## config.mk

```make
export PLATFORM = ihp-sg13g2
export DESIGN_NAME = module_pulse_stretcher
export DESIGN_NICKNAME = d
export VERILOG_FILES = /design/src/rtl/pulse_stretcher_pkg.sv /design/src/rtl/module_tick_counter.sv /design/src/rtl/module_pulse_stretcher.sv
export SDC_FILE = /design/constraint.sdc
export NUM_CORES = 1
export LEC_CHECK = 0
export ABC_AREA = 1
export ABC_CLOCK_PERIOD_IN_PS = 1040
export BUFFER_PORTS_ARGS = -buffer_cell sg13g2_buf_1
export CORE_AREA = 18 18 81 84
export CTS_CLUSTER_DIAMETER = 60
export DETAILED_ROUTE_END_ITERATION = 6
export DIE_AREA = 0 0 99 102
export PLACE_DENSITY_LB_ADDON = 0.15
export SYNTH_ARGS = -nofsm -noshare
export SYNTH_HDL_FRONTEND = slang
export SYNTH_HIERARCHICAL = 1
export SYNTH_SLANG_ARGS = --single-unit
```

## constraint.sdc

```tcl
create_clock -name clk_i -period 1.04 [get_ports clk_i]
set_input_delay 0 -clock clk_i [delete_from_list [all_inputs] [get_ports clk_i]]
set_output_delay 0 -clock clk_i [all_outputs]
set_load 0.02 [all_outputs]
```

## src/rtl/pulse_stretcher_pkg.sv

```systemverilog
// Shared types and sizing helpers for the pulse stretcher.
// The state enum and the counter-width rule live here so top and sub-module agree.
package pulse_stretcher_pkg;

  typedef enum logic [1:0] {
    IDLE = 2'd0,
    HOLD = 2'd1,
    GAP  = 2'd2
  } state_t;

  // Counter must hold max(HOLD, GAP) - 1; never narrower than one bit.
  function automatic int cnt_width(input int hold, input int gap);
    int m;
    m = (hold > gap) ? hold : gap;
    return ($clog2(m) < 1) ? 1 : $clog2(m);
  endfunction

endpackage

```

## src/rtl/module_tick_counter.sv

```systemverilog
// Loadable down-counter with zero flag; stops at zero instead of wrapping.
module module_tick_counter #(
  parameter int W = 2
) (
  input  logic         clk_i,
  input  logic         reset_i,
  input  logic         load,
  input  logic [W-1:0] load_val,
  output logic [W-1:0] value,
  output logic         zero
);

  always_ff @(posedge clk_i or negedge reset_i) begin
    if (!reset_i)          value <= '0;
    else if (load)         value <= load_val;
    else if (value != '0)  value <= value - 1'b1;
  end

  assign zero = (value == '0);

endmodule

```

## src/rtl/module_pulse_stretcher.sv

```systemverilog
// Turns single-cycle events into HOLD_CYCLES-wide pulses separated by at least
// GAP_CYCLES low, queueing events that arrive mid-pulse and flagging drops.
module module_pulse_stretcher
  import pulse_stretcher_pkg::*;
#(
  parameter int HOLD_CYCLES = 4,
  parameter int GAP_CYCLES  = 2,
  parameter int PEND_W      = 2,
  parameter bit RETRIGGER   = 1'b0
) (
  input  logic              clk_i,
  input  logic              reset_i,
  input  logic              event_i,
  input  logic              clear_ovf_i,
  output logic              stretch_o,
  output logic              busy_o,
  output logic [PEND_W-1:0] pending_o,
  output logic              overflow_o
);

  localparam int              CW       = cnt_width(HOLD_CYCLES, GAP_CYCLES);
  localparam logic [CW-1:0]   HOLD_LD  = CW'(HOLD_CYCLES - 1);
  localparam logic [CW-1:0]   GAP_LD   = CW'(GAP_CYCLES - 1);
  localparam logic [PEND_W-1:0] PEND_MAX = '1;

  state_t            state_q, state_d;
  logic              load;
  logic [CW-1:0]     load_val;
  logic [CW-1:0]     cnt;
  logic              cnt_zero;
  logic [PEND_W-1:0] pend_q, pend_d;
  logic              ovf_q, ovf_set;
  logic              stretch_q;
  logic              cnt_unused;

  module_tick_counter #(.W(CW)) u_tick (
    .clk_i    (clk_i),
    .reset_i  (reset_i),
    .load     (load),
    .load_val (load_val),
    .value    (cnt),
    .zero     (cnt_zero)
  );

  // Only the zero flag steers the FSM; the raw count is observability only.
  assign cnt_unused = ^cnt;

  always_comb begin
    state_d  = state_q;
    load     = 1'b0;
    load_val = HOLD_LD;
    pend_d   = pend_q;
    ovf_set  = 1'b0;
    case (state_q)
      IDLE: begin
        if (event_i) begin
          state_d = HOLD;
          load    = 1'b1;
        end
      end
      HOLD: begin
        if (event_i && RETRIGGER) begin
          load = 1'b1;
        end else begin
          if (event_i) begin
            if (pend_q == PEND_MAX) ovf_set = 1'b1;
            else                    pend_d  = pend_q + 1'b1;
          end
          if (cnt_zero) begin
            state_d  = GAP;
            load     = 1'b1;
            load_val = GAP_LD;
          end
        end
      end
      GAP: begin
        if (cnt_zero) begin
          // A same-cycle event replaces the queued one we consume here.
          if (pend_q != '0 || event_i) begin
            state_d = HOLD;
            load    = 1'b1;
            if (!event_i) pend_d = pend_q - 1'b1;
          end else begin
            state_d = IDLE;
          end
        end else if (event_i) begin
          if (pend_q == PEND_MAX) ovf_set = 1'b1;
          else                    pend_d  = pend_q + 1'b1;
        end
      end
      default: state_d = IDLE;
    endcase
  end

  always_ff @(posedge clk_i or negedge reset_i) begin
    if (!reset_i) begin
      state_q   <= IDLE;
      pend_q    <= '0;
      ovf_q     <= 1'b0;
      stretch_q <= 1'b0;
    end else begin
      state_q   <= state_d;
      pend_q    <= pend_d;
      stretch_q <= (state_d == HOLD);
      if (ovf_set)          ovf_q <= 1'b1;
      else if (clear_ovf_i) ovf_q <= 1'b0;
    end
  end

  assign stretch_o  = stretch_q;
  assign busy_o     = (state_q != IDLE);
  assign pending_o  = pend_q;
  assign overflow_o = ovf_q;

endmodule
```

# Yosys cells after proc, flatten, opt, wreduce, memory -nomap -nowiden
# Cells that the tools add are included.
dict set report totals {
  regBits 8
  latch_bits 0
  ram_bits 0
  mem_bits_ro 0
  output_inout_bits 5
  mem_count 0
}
dict set report classes {
  add_sub_neg 3
  n_mul 0
  div_mod_pow 0
  order_cmp 0
  n_eq_ne 6
  shifts 0
  muxes 26
  bitwise_logic 0
  reduce_logical 10
}
# operator n
set ops {}
lappend ops {{$mux W2} 12}
lappend ops {{$reduce_bool A2 Y1} 6}
lappend ops {{$mux W1} 10}
lappend ops {{$ne A3 B3 Y1 const B} 2}
lappend ops {{$pmux W2 S3} 1}
lappend ops {{$eq A2 B1 Y1 const B} 2}
lappend ops {{$eq A2 B2 Y1 const B} 2}
lappend ops {{$logic_not A2 Y1} 2}
lappend ops {{$pmux W2 S2} 1}
lappend ops {{$sub A2 B1 Y2 const B} 2}
lappend ops {{$pmux W1 S3} 1}
lappend ops {{$reduce_and A3 Y1} 1}
lappend ops {{$add A2 B1 Y2 const B} 1}
lappend ops {{$pmux W1 S2} 1}
lappend ops {{$logic_or A1 B1 Y1} 1}

# Longest topological paths before layout
# Gate-level depths: netlist of run 1.
dict set report logic_depth {
  word_depth 6
  depth_mapped 8
  depth_no_buf 8
}

# Cells and area by module
# Netlist of run 1, hierarchy kept.
# mod n_inst cells_each area_each_um2 seq_area_each_um2
set modules_own_cells {}
lappend modules_own_cells {module_pulse_stretcher 1 48 598.8 244.9}
lappend modules_own_cells {module_tick_counter 1 11 168.7 98.0}

# Worst setup path after synthesis of run 1
# No wires, ideal clock.
dict set report synth_path {
  kind {flip-flop to flip-flop}
  startpoint {register state_q[0]}
  endpoint {register u_tick.value[0]}
  arrival_time_ns 0.795
  required_time_ns 0.923
  setup_slack_ns 0.128
  stages_incl_launch_ff 9
  n_path_buf 0
  synth_period_minus_slack_ns 0.912
  cell_sequence {dfrbpq_1 > inv_4 > nand2_1 > o21ai_1 > o21ai_1 > nand2_1 > inv_4 > nand3_1 > nand2_1}
}
dict set report synth_via {
  elab_chain_cells 3
}
# element line
set synth_rtl {}
lappend synth_rtl {{from (decl)} module_pulse_stretcher.sv:26} ;# state_t state_q, state_d;
lappend synth_rtl {{from (signal assigned)} module_pulse_stretcher.sv:102} ;# state_q <= state_d;
lappend synth_rtl {{$eq A2 B2 Y1, or another cell as far along} module_pulse_stretcher.sv:54} ;# case (state_q)
lappend synth_rtl {{$pmux W1 S3 (*)} module_pulse_stretcher.sv:54}
lappend synth_rtl {{net load} module_pulse_stretcher.sv:27} ;# logic load;
lappend synth_rtl {{$mux W2 or $reduce_bool A2 Y1 (tied branches)} -}
lappend synth_rtl {{to (signal assigned)} module_tick_counter.sv:15} ;# else if (load) value <= load_val;
lappend synth_rtl {{to (signal assigned)} module_tick_counter.sv:16} ;# else if (value != '0) value <= value - 1'b1;
lappend synth_rtl {{to (decl)} module_tick_counter.sv:9} ;# output logic [W-1:0] value,
# Mark *: on every way through the listed nets, which the timed path passes. The rest lies on a longest branch.
# A chain may end at the register's enable or synchronous reset.

# Worst setup path in the final report of run 1
dict set report layout_path {
  startpoint {register u_tick.value[1]}
  endpoint {register u_tick.value[1]}
}
dict set report layout_via {
  elab_chain_cells 4
}
# element line
set layout_rtl {}
lappend layout_rtl {{$logic_not A2 Y1 (*)} module_tick_counter.sv:19} ;# assign zero = (value == '0);
lappend layout_rtl {{net cnt_zero} module_pulse_stretcher.sv:30} ;# logic cnt_zero;
lappend layout_rtl {{$mux W1, on equally long branches} {module_pulse_stretcher.sv:77, module_pulse_stretcher.sv:69}}
lappend layout_rtl {{$pmux W1 S3 (*)} module_pulse_stretcher.sv:54}
lappend layout_rtl {{net load} module_pulse_stretcher.sv:27}
lappend layout_rtl {{$mux W2 or $reduce_bool A2 Y1 (tied branches)} -}
# Mark *: on every way through the listed nets, which the timed path passes. The rest lies on a longest branch. The select of a mux whose other input is x is not followed.

==> results by stage, run 1 <==
Power:
- Overall power consumption after layout is estimated at 1.23 mW.
- The share of total power dissipated in sequential elements is 0.473.
- The switching part of the total power is 0.365.
- The internal power component is 779 uW.
- Summed over all cells, the static leakage comes to 195 nW.
- The combinational power share is 0.425.
- The share of total power dissipated in the clock network is 0.101.
- Dividing total power by cell area gives a power density of 1390 nW/um^2.
- IR analysis of the VDD net gives a maximum drop of 9.42 mV.
- The analysis attributes to net switching a power of 447 uW.

Clock network:
- The cell at the root of the clock tree is sg13g2_buf_2.
- The level count of the clock H-tree is 1.
- In this run, CTS created clock tree buffers numbering 3.
- The post-CTS repair timing setup buffer count is 0.
- Clock latency on the worst-skew pair, taken at its later pin, is 0.15 ns.
- The clock transition at the registers of the reported paths is 0.05 ns.
- For this design, the sink count on the clock tree is 7.
- The clock tree from TritonCTS is done.
- The clock passes through at most 2 buffers.

STA:
- The clock tree skew after final layout is 0.000575 ns.
- The number of pins exceeding their max-slew limit in the final report is 0.
- Setup repair after global routing left no endpoint under its margin.
- Hold is met by 0.0493 ns.
- The part of the cycle the worst path needs is 0.861.
- The final setup violation count is 0.
- The summed negative setup slack over all endpoints is 0 ns.
- The worst slew slack as a fraction of its limit is 0.916.
- For the pin with the worst max-slew slack, the measured transition is 0.209 ns.
- Across all setup checks in the final design, the least slack found is 0.145 ns.
- The max-fanout violation count is 0.
- The shortest clock period the worst path allows after layout is 0.895 ns.
- Static timing analysis puts the maximum clock frequency at 1.12 GHz.
- The final count of hold timing violations was 0.

Final layout:
- For this run, the post-layout net count is 79.
- At the end of the flow the core is filled with cells to 0.220.
- The library cell used most frequently in the layout, excluding fill and tap cells, is sg13g2_nand2_1.
- The synthesis-to-layout area growth is 15.1%.
- The post-route cell area is 884 um^2.
- The number of diodes added for antenna fixing is 0.
- The final standard cell count with taps included and fillers excluded is 74.
- Of the cells placed in the final design, the portion with a size suffix greater than 1 is 0.135.
- The library cells used most frequently in the layout, excluding fill and tap cells, are 21 x sg13g2_nand2_1, 11 x sg13g2_buf_1, 8 x sg13g2_nand3_1, 7 x sg13g2_inv_1, 7 x sg13g2_dfrbpq_1.

Run status:
- The run finished with clean final reports.

Worst setup path:
- The type of the setup path with the least slack is reg -> reg.
- The slowest library cell on the worst path is sg13g2_dfrbpq_1.
- The number of buffers and inverters on the critical path is 1.
- In this design, the largest share of critical-path delay is due to simple AND/OR/NAND/NOR gates.
- STA classifies the critical path startpoint as a flip-flop.
- The stage delay of the slowest cell on the critical path is 0.19 ns.
- The worst setup path is captured at a flip-flop.
- In this run the worst path has a maximum fanout of 3.
- Walking the worst path, the cells encountered are nor2_1 -> nand3_1 -> o21ai_1 -> o21ai_1 -> nand2_2 -> inv_4 -> nand3_1 -> nand2_1.
- For the worst setup path, the data arrival time is 0.93 ns.
- At the worst endpoint, the required time is 1.08 ns.
- The worst register-to-register path has a setup slack of 0.14 ns.

Floorplanning:
- In this run the vertical extent of the chip is 102 um.
- In this run the horizontal extent of the chip is 99 um.
- The die covers 10,100 um^2.
- For this configuration, the core starts out at a cell density of 0.191.
- The number of ports placed on the die boundary is 9.
- The number of placement rows is 17.
- The region available for standard cell placement spans 4010 um^2.
- The number of tap instances is 0.

Yosys:
- The cell count after synthesis is 59.
- The share of synthesized area in the top cell type comes to 0.447.
- The number of storage elements in the synthesis netlist is 7.
- Ranked by total cell area, the synthesized netlist is headed by sg13g2_dfrbpq_1 45%, sg13g2_nand2_1 21%, sg13g2_nand3_1 9.5%.
- The Yosys step of the flow raised 4 warnings.
- The cell accounting for the most synthesized area is sg13g2_dfrbpq_1.
- A synthesized cell averages 13.0 um^2.
- After synthesis, the netlist uses 13 different library cells.
- The area of the mapped netlist is 767 um^2.
- The register area share after synthesis is 0.447.
- When the netlist entered floorplanning its net count stood at 63.

Global routing:
- The global-route wire length before repair is 2040 um.
- The via count of the first global-routing pass is 365.
- The initial antenna violation count is 0.
- The remaining global-route overflow is 0.
- The combined global-route utilization of all metal layers is 0.0197.
- Entering global routing, the biggest net connects 8 pins.

Route:
- The number of nets with antenna violations after routing is 0.
- After detailed routing, the number of remaining DRC violations is 0.
- The detailed router placed 356 vias in this run.
- The detailed-router iteration count before antenna repair is 2.
- The post-detailed-route wirelength per cell is 17.6 um.
- Wires add up to 1310 um.
- The number of design-rule violations left by the first detailed-router iteration is 18.
- Using the TritonRoute via totals, the vias-per-cell ratio works out to 4.81.

Flow run:
- The tool flagged a number of max-cap violations equal to 0.

Placement:
- The placed instances occupy a cell area of 847 um^2.
- The worst setup slack before clock tree synthesis is 0.120 ns.
- Summed over all nets, the half-perimeter wirelength after detailed placement is 1070 um.
- The number of placed instances, taps included is 70.
- Routability-driven placement finished with a final weighted congestion of 0.436.
- The count of buffers added on input and output ports is 8.

Worst hold path:
- The worst min-delay path class is in -> reg.
[Yosys cell counts]
library cell	count
sg13g2_dfrbpq_1	7
sg13g2_nand2b_1	2
sg13g2_inv_1	6
sg13g2_nand2_1	22
sg13g2_o21ai_1	4
sg13g2_tiehi	1
sg13g2_nand2_2	1
sg13g2_nor2_1	2
sg13g2_nor2_2	1
sg13g2_a21oi_2	1
sg13g2_nand3_1	8
sg13g2_xnor2_1	1
sg13g2_inv_4	3
[path summary, 6_finish.rpt]
path / startpoint / end / cells past startpoint
max reg2reg: u_tick/value[1]$_DFFE_PN0P_ / u_tick/value[1]$_DFFE_PN0P_ / 8
max: u_tick/value[1]$_DFFE_PN0P_ / u_tick/value[1]$_DFFE_PN0P_ / 8
min: clear_ovf_i / overflow_o$_DFFE_PN0P_ / 3
min in group asynchronous: reset_i / u_tick/value[1]$_DFFE_PN0P_ / 1
max in group asynchronous: reset_i / u_tick/value[0]$_DFFE_PN0P_ / 1
min reg2reg: overflow_o$_DFFE_PN0P_ / overflow_o$_DFFE_PN0P_ / 2
[registers in the layout, indices dropped and copies added, names as in the netlist]
| signal | count |
|---|---|
| state_q | 2 |
| pending_o | 2 |
| overflow_o | 1 |
| u_tick/value | 2 |
[worst min-delay path: stages]
cell	delay (ns)
sg13g2_buf_1	0.05
sg13g2_nand2b_1	0.06
sg13g2_o21ai_1	0.05
[layout make-up]
| type | count | area, um^2 |
|---|---|---|
| flip-flops and latches | 7 | 343 |
| clock buffers | 3 | 27.2 |
| tie cells | 1 | 7.26 |
| fillers | 302 | 3130 |
| inverters | 9 | 65.3 |
| repair buffers | 11 | 79.8 |
| multi-input cells | 42 | 356 |
| clock inverters | 1 | 5.44 |
[per-layer routing]
metal   wire, um  share of wire  vias to the layer above  GRT usage
Metal5         0              0                        -          0
Metal4         0              0                        0          0
Metal3       524           0.40                        0     0.0264
Metal2       780           0.60                      140     0.0555
Metal1         -              -                      216          -
[power groups by stage]
| stage | Clock [mW] | Combinational (mW) | Sequential, mW |
|---|---|---|---|
| 5_1_grt | 0.143 | 0.595 | 0.587 |
| 3_5_place_dp | 0 | 0.523 | 0.588 |
| 3_3_place_gp | 0 | 0.529 | 0.588 |
| 2_1_floorplan | 0 | 0.328 | 0.641 |
| 6_report | 0.124 | 0.522 | 0.580 |
| 4_1_cts | 0.129 | 0.528 | 0.581 |
[timing repair]
| action | CTS | global route |
|---|---|---|
| resized for setup | 0 | 1 |
| hold buffers | 0 | 0 |
| endpoints found under the setup margin | 0 | 1 |
[cell families after synthesis]
kind of cell | synth area share
AO/OA/AOI/OAI | 0.0662
XOR/XNOR | 0.0189
buffers and inverters | 0.0851
flip-flops | 0.447
other | 0.00946
AND/OR/NAND/NOR | 0.374
No activity file was read; power rests on OpenSTA's default activity.
==> inputs of run 2 (changes only) <==
--- a/config.mk
+++ b/config.mk
@@ -12,7 +12,7 @@
 export CTS_CLUSTER_DIAMETER = 60
 export DETAILED_ROUTE_END_ITERATION = 6
 export DIE_AREA = 0 0 99 102
-export PLACE_DENSITY_LB_ADDON = 0.15
+export MAX_ROUTING_LAYER = Metal4
 export SYNTH_ARGS = -nofsm -noshare
 export SYNTH_HDL_FRONTEND = slang
 export SYNTH_HIERARCHICAL = 1
==> results by stage, run 2 (synthesized netlist as in run 1, its figures left out) <==
STA:
- The final worst setup slack came to 0.153 ns (+0.00884 ns).
- Setup repair after global routing left no endpoint under its margin.
- The final count of hold timing violations is 0 (unchanged).
- The max-fanout violation count is 0 (unchanged).
- The final setup violation count is 0 (unchanged).
- The slew at the pin closest to its max-slew limit is 0.191 ns (-0.0185 ns).
- The summed negative setup slack over all endpoints is 0 ns (unchanged).
- The number of pins exceeding their max-slew limit in the final report was 0 (unchanged).
- The highest achievable clock rate came to 1.13 GHz (+1.0%).
- The clock tree skew after final layout came to 0.00299 ns (+0.00241 ns).
- The worst slew slack as a fraction of its limit is 0.924 (+0.00736).
- The part of the cycle the worst path needs was 0.852 (-0.00850).
- The shortest clock period the worst path allows after layout is 0.887 ns (-0.00884 ns).

Floorplanning:
- The number of placement rows is 17 (unchanged).
- The width of the die is 99 um (unchanged).
- The starting utilization of the core area is 0.191 (unchanged).
- The number of ports placed on the die boundary is 9 (unchanged).
- The die boundary height is 102 um (unchanged).
- The number of tap instances is 0 (unchanged).
- The die outline area came to 10,100 um^2 (unchanged).
- The area of the core is 4010 um^2 (unchanged).

Final layout:
- The final standard cell count with taps included and fillers excluded came to 74 (unchanged).
- The library cell used most frequently in the layout, excluding fill and tap cells, is sg13g2_nand2_1.
- The number of nets in the layout was 79 (unchanged).
- The count of fill cells added during filler insertion was 293 (-3.0%).
- The synthesis-to-layout area growth is 15.1% (unchanged).
- The number of diodes added for antenna fixing is 0 (unchanged).
- The library cells used most frequently in the layout, excluding fill and tap cells, are 21 x sg13g2_nand2_1, 11 x sg13g2_buf_1, 8 x sg13g2_nand3_1, 7 x sg13g2_inv_1, 7 x sg13g2_dfrbpq_1.
- The share of final-layout standard cells stronger than drive strength 1 is 0.135 (unchanged).

Worst setup path:
- The number of buffers and inverters on the critical path is 1 (unchanged).
- The required time at the worst-slack endpoint is 1.08 ns (about the same).
- The top fanout value on the critical path is 3 (unchanged).
- The critical path is of the reg -> reg type.
- The signal arrival time at the worst endpoint is 0.92 ns (about the same).
- The sort of element at the start of the critical path is a flip-flop.
- The nature of the critical path endpoint is a flip-flop.
- Among all stages on the critical path, the largest delay is contributed by sg13g2_dfrbpq_1.
- Traced cell by cell, the critical path runs through nor2_1 -> nand3_1 -> o21ai_1 -> o21ai_1 -> nand2_2 -> inv_4 -> nand3_1 -> nand2_1.
- The stage delay of the slowest cell on the critical path is 0.19 ns (about the same).
- The dominant delay contributor by cell family on the critical path is simple AND/OR/NAND/NOR gates.

Route:
- The detailed-router iteration count before antenna repair came to 4 (+2).
- The number of nets with antenna violations after routing came to 0 (unchanged).
- The detailed-route DRC error count is 0 (unchanged).
- The number of design-rule violations left by the first detailed-router iteration was 11 (-7).
- The post-detailed-route wirelength per cell is 16.6 um (-5.9%).
- The detail-routed via count per cell is 5.09 (+5.9%).
- The aggregate routed wire length is 1230 um (-5.9%).
- The detailed-route via count is 377 (+5.9%).

Placement:
- The placer congestion estimate is 0.554 (+27%).
- The number of placed instances, taps included is 70 (unchanged).
- The number of buffer cells added on primary ports is 8 (unchanged).
- The post-DP HPWL is 1040 um (-2.3%).
- The worst setup slack before clock tree synthesis came to 0.139 ns (+0.0198 ns).

Clock network:
- The cts-stage hold buffer count was 0 (unchanged).
- The clock transition at the registers of the reported paths is 0.05 ns (about the same).
- The clock tree from TritonCTS is done.
- The number of sinks handled by clock tree synthesis is 7 (unchanged).
- The worst-skew pair later-pin latency is 0.15 ns (about the same).
- The level count of the clock H-tree came to 1 (unchanged).
- The number of buffers on the longest clock path is 2 (unchanged).
- The total clock buffers created by CTS is 3 (unchanged).
- The cell at the root of the clock tree is sg13g2_buf_2.

Flow run:
- The total of max-cap violations is 0 (unchanged).

Worst hold path:
- The min-delay analysis places its worst path in the category in -> reg.

Power:
- The combinational power share is 0.430 (+0.005).
- The relative contribution of sequential cells to total power is 0.474 (about the same).
- The power per cell area is 1390 nW/um^2 (about the same).
- The internal power component came to 779 uW (about the same).
- The worst supply voltage drop on vdd is 4.59 mV (-51%).
- The relative contribution of the clock network to total power is 0.096 (-0.005).
- The net switching power is 447 uW (about the same).
- The switching part of the total power was 0.365 (about the same).
- The leakage power summed over all cells was 197 nW (+1.4%).

Global routing:
- The combined global-route utilization of all metal layers is 0.0276 (+0.00793).
- The global-route wire length before repair is 2190 um (+7.4%).
- The via count of the first global-routing pass is 391 (+7.1%).
- The pin count of the biggest net entering global routing is 8 (unchanged).
- The remaining global-route overflow is 0 (unchanged).
- The initial antenna violation count was 0 (unchanged).

Run status:
- The flow ran to the end, and the final reports show no timing, DRC or antenna violations.
-- run 2: timing repair --
| item | in CTS | in global routing |
|---|---|---|
| setup buffers | 0 | 0 |
| endpoints found under the setup margin | 0 | 1 |
| resized for setup | 0 | 1 |
-- run 2: metrics by stage --
step	hold WS, ns	cell area (um^2)	utilization	power [mW]
2_1_floorplan	0.0970	767	-	0.968
3_5_place_dp	0.196	847	0.211	1.11
5_1_grt	0.0562	884	0.220	1.35
4_1_cts	0.0375	880	0.219	1.23
6_report	0.0393	884	0.220	1.23
3_3_place_gp	0.198	847	0.211	1.10
-- run 2: tightest hold or removal path: cells and delay by family --
family                 cells  cell delay, ns
buffers and inverters      1            0.05
and+or+nand+nor            1            0.06
AOI/OAI and AO/OA          1            0.04
-- run 2: power by group through the flow --
stage / registers, mW / clock network, mW / logic [mW]
5_1_grt: 0.592 / 0.139 / 0.616
3_5_place_dp: 0.587 / 0 / 0.523
2_1_floorplan: 0.641 / 0 / 0.328
4_1_cts: 0.583 / 0.124 / 0.526
6_report: 0.581 / 0.118 / 0.527
3_3_place_gp: 0.587 / 0 / 0.515
-- run 2: layout make-up --
type,instances,area [um^2],area share
Clock buffer,3,27.2,0.0308
Tie cell,1,7.26,0.00821
Sequential cell,7,343,0.388
Inverter,9,65.3,0.0739
Multi-Input combinational cell,42,356,0.402
Timing Repair Buffer,11,79.8,0.0903
Clock inverter,1,5.44,0.00616
-- run 2: layer usage --
layer,vias to the layer above,GRT usage,wire [um]
Metal1,218,-,-
Metal2,154,0.0489,683
Metal3,5,0.0327,532
Metal4,0,0,13
Metal5,-,-,0
-- run 2: final timing paths --
| check | startpoint | to | slack, ns | cells after the start |
|---|---|---|---|---|
| max | u_tick/value[0]$_DFFE_PN0P_ | u_tick/value[0]$_DFFE_PN0P_ | 0.15 | 8 |
| max in group asynchronous | reset_i | pending_o[0]$_DFFE_PN0P_ | 0.85 | 1 |
| min reg2reg | overflow_o$_DFFE_PN0P_ | overflow_o$_DFFE_PN0P_ | 0.29 | 2 |
| min | clear_ovf_i | overflow_o$_DFFE_PN0P_ | 0.04 | 3 |
| max reg2reg | u_tick/value[0]$_DFFE_PN0P_ | u_tick/value[0]$_DFFE_PN0P_ | 0.15 | 8 |
| min in group asynchronous | reset_i | u_tick/value[0]$_DFFE_PN0P_ | 0.17 | 1 |
